===== config.mk =====
export PLATFORM = asap7
export DESIGN_NAME = div_issue
export DESIGN_NICKNAME = d
export VERILOG_FILES = /design/src/rtl/div_pkg.sv /design/src/rtl/div_cycle_cnt.sv /design/src/rtl/div_issue.sv
export SDC_FILE = /design/constraint.sdc
export NUM_CORES = 1
export LEC_CHECK = 0
export BUFFER_PORTS_ARGS = -buffer_cell BUFx2_ASAP7_75t_R
export CAP_MARGIN = 25
export CORE_UTILIZATION = 42
export CORNER = WC
export DETAILED_ROUTE_END_ITERATION = 8
export PLACE_DENSITY = 0.8
export SYNTH_ARGS = -nofsm -noshare
export SYNTH_HDL_FRONTEND = slang
export SYNTH_SLANG_ARGS = --single-unit

===== constraint.sdc =====
# times in ps, capacitances in fF
create_clock -name CK -period 610 [get_ports CK]
set_clock_uncertainty 10 [all_clocks]
set_input_delay 91.5 -clock CK [delete_from_list [all_inputs] [get_ports CK]]
set_output_delay 91.5 -clock CK [all_outputs]
set_load 3 [all_outputs]

===== src/rtl/div_pkg.sv =====
// Shared definitions for the divider issue wrapper: FSM encoding, default
// sizing and the counter width helper.
package div_pkg;

  localparam int unsigned DIV_NUM_BITS = 24;
  localparam int unsigned DIV_LATENCY  = 32;

  typedef enum logic [1:0] {
    ST_IDLE  = 2'd0,
    ST_CLEAR = 2'd1,
    ST_RUN   = 2'd2,
    ST_DONE  = 2'd3
  } div_state_e;

  // A latency of 1 still needs a one-bit register to hold the count.
  function automatic int unsigned cnt_width(input int unsigned lat);
    return (lat > 1) ? $clog2(lat) : 1;
  endfunction

endpackage


===== src/rtl/div_cycle_cnt.sv =====
// Free-running cycle counter for the RUN phase: counts 0..C_LATENCY-1 while
// enabled, wraps at terminal count, and can be cleared synchronously.
module div_cycle_cnt
  import div_pkg::*;
#(
  parameter int unsigned C_LATENCY = DIV_LATENCY
) (
  input  logic clk_i,
  input  logic rst_ni,
  input  logic clr_i,
  input  logic en_i,
  output logic tc_o
);

  localparam int unsigned W = cnt_width(C_LATENCY);
  localparam logic [W-1:0] LAST = W'(C_LATENCY - 1);

  logic [W-1:0] cnt_q;
  logic [W-1:0] cnt_d;

  assign tc_o = (cnt_q == LAST);

  always_comb begin
    cnt_d = cnt_q;
    if (clr_i) begin
      cnt_d = '0;
    end else if (en_i) begin
      cnt_d = tc_o ? '0 : cnt_q + W'(1);
    end
  end

  always_ff @(posedge clk_i) begin
    if (!rst_ni) begin
      cnt_q <= '0;
    end else begin
      cnt_q <= cnt_d;
    end
  end

endmodule


===== src/rtl/div_issue.sv =====
// Request/response wrapper around an external fixed-latency divider: latches
// the operands, resets and clocks the divider, and captures its quotient.
module div_issue
  import div_pkg::*;
#(
  parameter int unsigned C_NUM_BITS = DIV_NUM_BITS,
  parameter int unsigned C_LATENCY  = DIV_LATENCY
) (
  input  logic                  CK,
  input  logic                  RN,
  input  logic                  IN_VALID,
  output logic                  IN_READY,
  input  logic [C_NUM_BITS-1:0] IN_A,
  input  logic [C_NUM_BITS-1:0] IN_B,
  output logic                  OUT_VALID,
  input  logic                  OUT_READY,
  output logic [C_NUM_BITS-1:0] OUT_Q,
  output logic                  OUT_ERR,
  output logic                  DIV_RN,
  output logic                  DIV_E,
  output logic [C_NUM_BITS-1:0] DIV_A,
  output logic [C_NUM_BITS-1:0] DIV_B,
  input  logic [C_NUM_BITS-1:0] DIV_Q
);

  div_state_e            state_q;
  logic [C_NUM_BITS-1:0] a_q;
  logic [C_NUM_BITS-1:0] b_q;
  logic [C_NUM_BITS-1:0] res_q;
  logic                  err_q;
  logic                  in_ready_q;
  logic                  out_valid_q;
  logic                  div_e_q;
  logic                  cnt_tc;

  div_cycle_cnt #(
    .C_LATENCY(C_LATENCY)
  ) u_cnt (
    .clk_i (CK),
    .rst_ni(RN),
    .clr_i (state_q != ST_RUN),
    .en_i  (state_q == ST_RUN),
    .tc_o  (cnt_tc)
  );

  always_ff @(posedge CK) begin
    if (!RN) begin
      state_q     <= ST_IDLE;
      a_q         <= '0;
      b_q         <= '0;
      res_q       <= '0;
      err_q       <= 1'b0;
      in_ready_q  <= 1'b1;
      out_valid_q <= 1'b0;
      div_e_q     <= 1'b0;
    end else begin
      case (state_q)
        ST_IDLE: begin
          if (IN_VALID) begin
            a_q        <= IN_A;
            b_q        <= IN_B;
            in_ready_q <= 1'b0;
            // A zero divisor never touches the divider; answer immediately.
            if (IN_B == '0) begin
              state_q     <= ST_DONE;
              res_q       <= '1;
              err_q       <= 1'b1;
              out_valid_q <= 1'b1;
            end else begin
              state_q <= ST_CLEAR;
              err_q   <= 1'b0;
              div_e_q <= 1'b1;
            end
          end
        end
        ST_CLEAR: begin
          state_q <= ST_RUN;
        end
        ST_RUN: begin
          if (cnt_tc) begin
            state_q     <= ST_DONE;
            res_q       <= DIV_Q;
            div_e_q     <= 1'b0;
            out_valid_q <= 1'b1;
          end
        end
        ST_DONE: begin
          if (OUT_READY) begin
            state_q     <= ST_IDLE;
            out_valid_q <= 1'b0;
            in_ready_q  <= 1'b1;
          end
        end
        default: begin
          state_q <= ST_IDLE;
        end
      endcase
    end
  end

  // Divider reset follows RN immediately so it is held in reset alongside us.
  assign DIV_RN    = RN & (state_q != ST_CLEAR);
  assign DIV_E     = div_e_q;
  assign DIV_A     = a_q;
  assign DIV_B     = b_q;
  assign IN_READY  = in_ready_q;
  assign OUT_VALID = out_valid_q;
  assign OUT_Q     = res_q;
  assign OUT_ERR   = err_q;

endmodule


# After elaboration in Yosys (flattened, before gate mapping)
# Cells that the tools add are included.
# op_classes
n_addsub	1
n_eq_ne	11
muxes	23
bitwise_logic	2
reduce_logical	12
# ops
op	n
two-way mux 24 bit	3
case mux 24 bit (2 select lines)	1
logical NOT 24 bit	1
!= test 2 bit (second input constant)	6
two-way mux 1 bit	10
two-way mux 2 bit	4
case mux 2 bit (4 select lines)	1
AND reduction 4 bit	2
AND reduction 3 bit	2
adder 5 x 1 -> 5 bit (second input constant)	1
== test 5 bit (second input constant)	1
two-way mux 5 bit	1
AND reduction 5 bit	1
== test 2 bit (second input constant)	2
case mux 1 bit (2 select lines)	2
nonzero test 2 bit	2
case mux 1 bit (3 select lines)	1
nonzero test 3 bit	1
== test 2 x 1 -> 1 bit (second input constant)	1
logical NOT 2 bit	1
!= test 2 x 1 -> 1 bit (second input constant)	1
AND reduction 2 bit	1
OR reduction 2 bit	1
AND 1 bit	1
inverter 1 bit	1
# word_totals
reg_bits	83
in_bits	76
wordCells	58

# Depth between registers and ports, before layout
# depth
word_depth	4
depth_mapped	8
ltp_nobuf	4

# Modules after synthesis
# From an unflattened synthesis, not the netlist that was laid out.
# hier_totals
hier_cells	478
area_unflattened_um2	57.868
# modules_own_cells
module	n_inst	cells_each	area_per_inst_um2
div_issue	1	447	53.756
div_cycle_cnt	1	31	4.112

# Worst setup path after synthesis
# OpenSTA, ideal clock, no wires.
# synth_path
path_kind	reg-to-reg
start	register u_cnt.cnt_q[0]
end	register res_q[13] (netlist: OUT_Q[13])
arrival_time_ps	422.5
t_required_ps	573.2
path_slack_ps	150.6
path_stages_with_launch	8
path_buffers	3
synth_period_minus_slack_ps	459.4
path_cell_list	DFFHQNx1 -> OR5x1 -> OR3x2 -> BUFx6f -> BUFx3 -> NAND2x1 -> OA211x2 -> BUFx6f
# synth_between
elab_chain_len	3
# synth_lines
element	line	rtl
from (decl)	div_cycle_cnt.sv:18	logic [W-1:0] cnt_q;
from (signal assigned)	div_cycle_cnt.sv:36	cnt_q <= cnt_d;
== test 5 bit	div_cycle_cnt.sv:21	assign tc_o = (cnt_q == LAST);
!= test 2 bit (no source line)	-	
AND reduction 4 bit (no source line)	-	
to (signal assigned)	div_issue.sv:51	res_q <= '0;
to (signal assigned)	div_issue.sv:66	res_q <= '1;
to (signal assigned)	div_issue.sv:82	res_q <= DIV_Q;
to (decl)	div_issue.sv:29	logic [C_NUM_BITS-1:0] res_q;
# Every way passes these cells.
# A chain may end at the register's enable or synchronous reset.

# Worst setup path in the final report
# layout_path
start	register state_q[1]
end	output DIV_RN
# layout_between
elab_chain_len	2
# layout_lines
element	line	rtl
from (decl)	div_issue.sv:26	div_state_e state_q;
from (signal assigned)	div_issue.sv:48	state_q <= ST_IDLE;
from (signal assigned)	div_issue.sv:65	state_q <= ST_DONE;
from (signal assigned)	div_issue.sv:70	state_q <= ST_CLEAR;
!= test 2 x 1 -> 1 bit	div_issue.sv:102	assign DIV_RN = RN & (state_q != ST_CLEAR);
AND 1 bit	div_issue.sv:102	
to (decl)	div_issue.sv:19	output logic DIV_RN,
# Every way passes these cells.

==> impl_metrics.ini <==
[placement]
hpwlAfterDp_um = 841
place_congestion = 0.552
pre_cts_ws_ps = 109
io_buffers = 152

[clock_tree]
max-clock-path-buffers = 2
clock_latency_ps = 92
cts_tree = built
post_cts.resized_instances = 0
cts_buffers = 9
cts_setup_buffers = 0
ctsRootBufferMaster = BUFx4
cts_hold_buf = 0
htreeDepth = 3
clkTransAtPathRegs_ps = 36
numClockSinks = 83

[finish]
fill_cells = 673
drive_above_1_share_pct = 47.2
multiInputGateArea_um2 = 22.0
final_util_pct = 48.1
nets = 624
area_delta_synth_final_pct = 11.6
seqCellArea_um2 = 24.2
diodes = 0

[die]
start_util_pct = 43.1
fp.coreArea_um2 = 137
dieArea_um2 = 191
pin_count = 153
die_w_um = 13.8
row_count = 43
die_y_um = 13.8

[critical_path]
cpMostUsedCell = BUFx2
crit_required_ps = 508
endpoint = DIV_RN
crit_path_max_fanout = 27
cp_cell_sequence = BUFx2 -> INVx1 -> OA21x2 -> BUFx2
crit_type = flop to primary output
cp_slowest_cell = DFFHQNx1
rrSetupSlack_ps = 122
cp-start-kind = flop
critical_path_arrival_ps = 434
r2r_cells = 5
r2r_end = OUT_Q[0]
r2r-start = u_cnt.cnt_q[0]
cp-startpoint = state_q[1]
cp_slowest_stage_delay_ps = 110
cp-end-kind = primary output

[grt]
grt_max_degree = 51
grt_pass1_wl_um = 1860
grt_pass1_vias = 3993
grt_usage_pct = 7.35
grt_overflow_total = 0

[yosys]
ys_seq_area_share_pct = 41.1
syn-num-nets = 565
synth_cells = 489
synth_warnings = 1
ys_seq_elements = 83
syn-cell-area_um2 = 58.8
ys_types = 23
syn_avg_cell_area_um2 = 0.120

[timing]
fin_tns_setup_ps = 0
hold_viol = 0
setup_viol = 0
tightest_slew_ps = 248
finalCriticalPeriod_ps = 536
fmax_mhz = 1870
rsz0062_at_grt = no
slew_viol_final = 0
worst_slack_ps = 74.4
final.period_utilization_pct = 87.8
slew_headroom_pct = 22.4

[detailed_routing]
wire_per_inst_um = 1.82
m4WireLength_um = 118
wl_m3_um = 528
wl_m2_um = 429
antenna_left = 0
wirelength_um = 1160
drtIter0Drc = 162
vias = 4214
vias_per_cell = 6.59
drt_first_pass_iters = 3
drc = 0

[power]
power_density_nw_per_um2 = 4230
ir_worst_vdd_mv = 1.64
p_leak_nw = 831

[worst_hold_path]
hp-start = OUT_READY
hold_class = primary input to flop

[outcome]
status = complete, no violations

[flow_run]
cap_violations = 0
## metal layers
| metal | track usage, % | share of wire (%) | up-vias |
|---|---|---|---|
| M1 | - | - | 1687 |
| M2 | 15.2 | 37 | 2129 |
| M3 | 13.5 | 46 | 300 |
| M4 | 3.38 | 10 | 98 |
| M5 | 4.30 | 7.2 | 0 |
| M6 | 0 | 0 | 0 |
| M7 | 0 | 0 | - |
## where the power goes
| group | switching (W) | internal, W | total (W) | leakage (nW) |
|---|---|---|---|---|
| clock | 0.0000401 | 0.0000398 | 0.0000799 | 29.9 |
| combinational | 0.0000302 | 0.0000261 | 0.0000569 | 576 |
| sequential | 0.00000290 | 0.000138 | 0.000141 | 224 |
| total | 0.0000732 | 0.000204 | 0.000278 | 831 |
## worst max-delay path: cells and delay by family, from the launching register on
| kind | cells | cell delay (ps) |
|---|---|---|
| compound gates | 1 | 45 |
| flops | 1 | 110 |
| buf+inv | 3 | 185 |
## synthesized netlist by cell type
cell type	number	area, um2
OR5x1	1	0.117
XOR2x2	1	0.160
OR2x2	2	0.175
AO31x2	1	0.233
OR3x1	50	4.37
BUFx6f	11	1.60
INVx1	80	3.50
AND4x1	6	0.612
AO21x1	3	0.262
AND2x2	1	0.0875
NAND2x1	31	2.71
OAI21x1	1	0.117
AOI21x1	1	0.117
AND3x1	3	0.262
DFFHQNx1	83	24.2
NOR2x1	4	0.350
OR3x2	1	0.102
BUFx2	83	6.05
OR4x1	30	3.06
BUFx3	17	1.49
OA211x2	74	8.63
OA31x2	1	0.219
OA21x2	4	0.408
## how the worst min path moves through the flow
stage	slack, ps	depth (start not counted)	endpoint
finish	51	4	state_q[0]
global route	43	4	state_q[0]
CTS	46	4	state_q[0]
detailed placement	70	1	DIV_E
global placement	68	1	DIV_E
floorplan	66	1	DIV_E
## kinds of logic (layout without fill, tap and decap cells)
kind of cell	after synthesis	after routing	share of synthesized area, %
buffers and inverters	191	255	21.5
and+or+nand+nor	129	129	20.1
AOI/OAI and AO/OA	85	85	17.0
DFF	83	83	41.1
xor gates and xnor gates	1	1	0.273
## sequential cells by signal (all words and copies together), names as in the netlist
register / cells
DIV_A: 24
DIV_B: 24
DIV_E: 1
IN_READY: 1
OUT_ERR: 1
OUT_Q: 24
OUT_VALID: 1
state_q: 2
u_cnt.cnt_q: 5
## stage by stage
| stage | instance area, um2 | hold slack, ps | total power (W) | cells |
|---|---|---|---|---|
| after detailed placement | 63.9 | 69.7 | 0.000203 | 623 |
| after CTS | 65.7 | 46.1 | 0.000279 | 639 |
| after floorplan | 58.8 | 65.8 | 0.000192 | 489 |
| after global placement | 63.9 | 68.4 | 0.000202 | 623 |
| final | 65.7 | 51.4 | 0.000278 | 639 |
| after global routing | 65.7 | 43.3 | 0.000286 | 639 |
## cells in the final DEF (no fill, tap or decap), types with 2 or more instances in the layout
cell type	n
OR2x2	2
NAND2x1	31
OR3x1	50
AND3x1	3
OA211x2	74
BUFx5	2
NOR2x1	4
BUFx10	2
BUFx4	9
DFFHQNx1	83
AND4x1	6
OA21x2	4
INVx1	79
OR4x1	30
AO21x1	3
BUFx2	159
BUFx4f	2
## area by class of cell
class | count | area share (%)
sequential | 83 | 36.8
inverter | 80 | 5.35
multi-input combinational | 215 | 33.5
timing repair buffer | 159 | 17.8
tap | 86 | 3.82
clock buffer | 16 | 2.71
No activity file was read; power rests on OpenSTA's default activity.
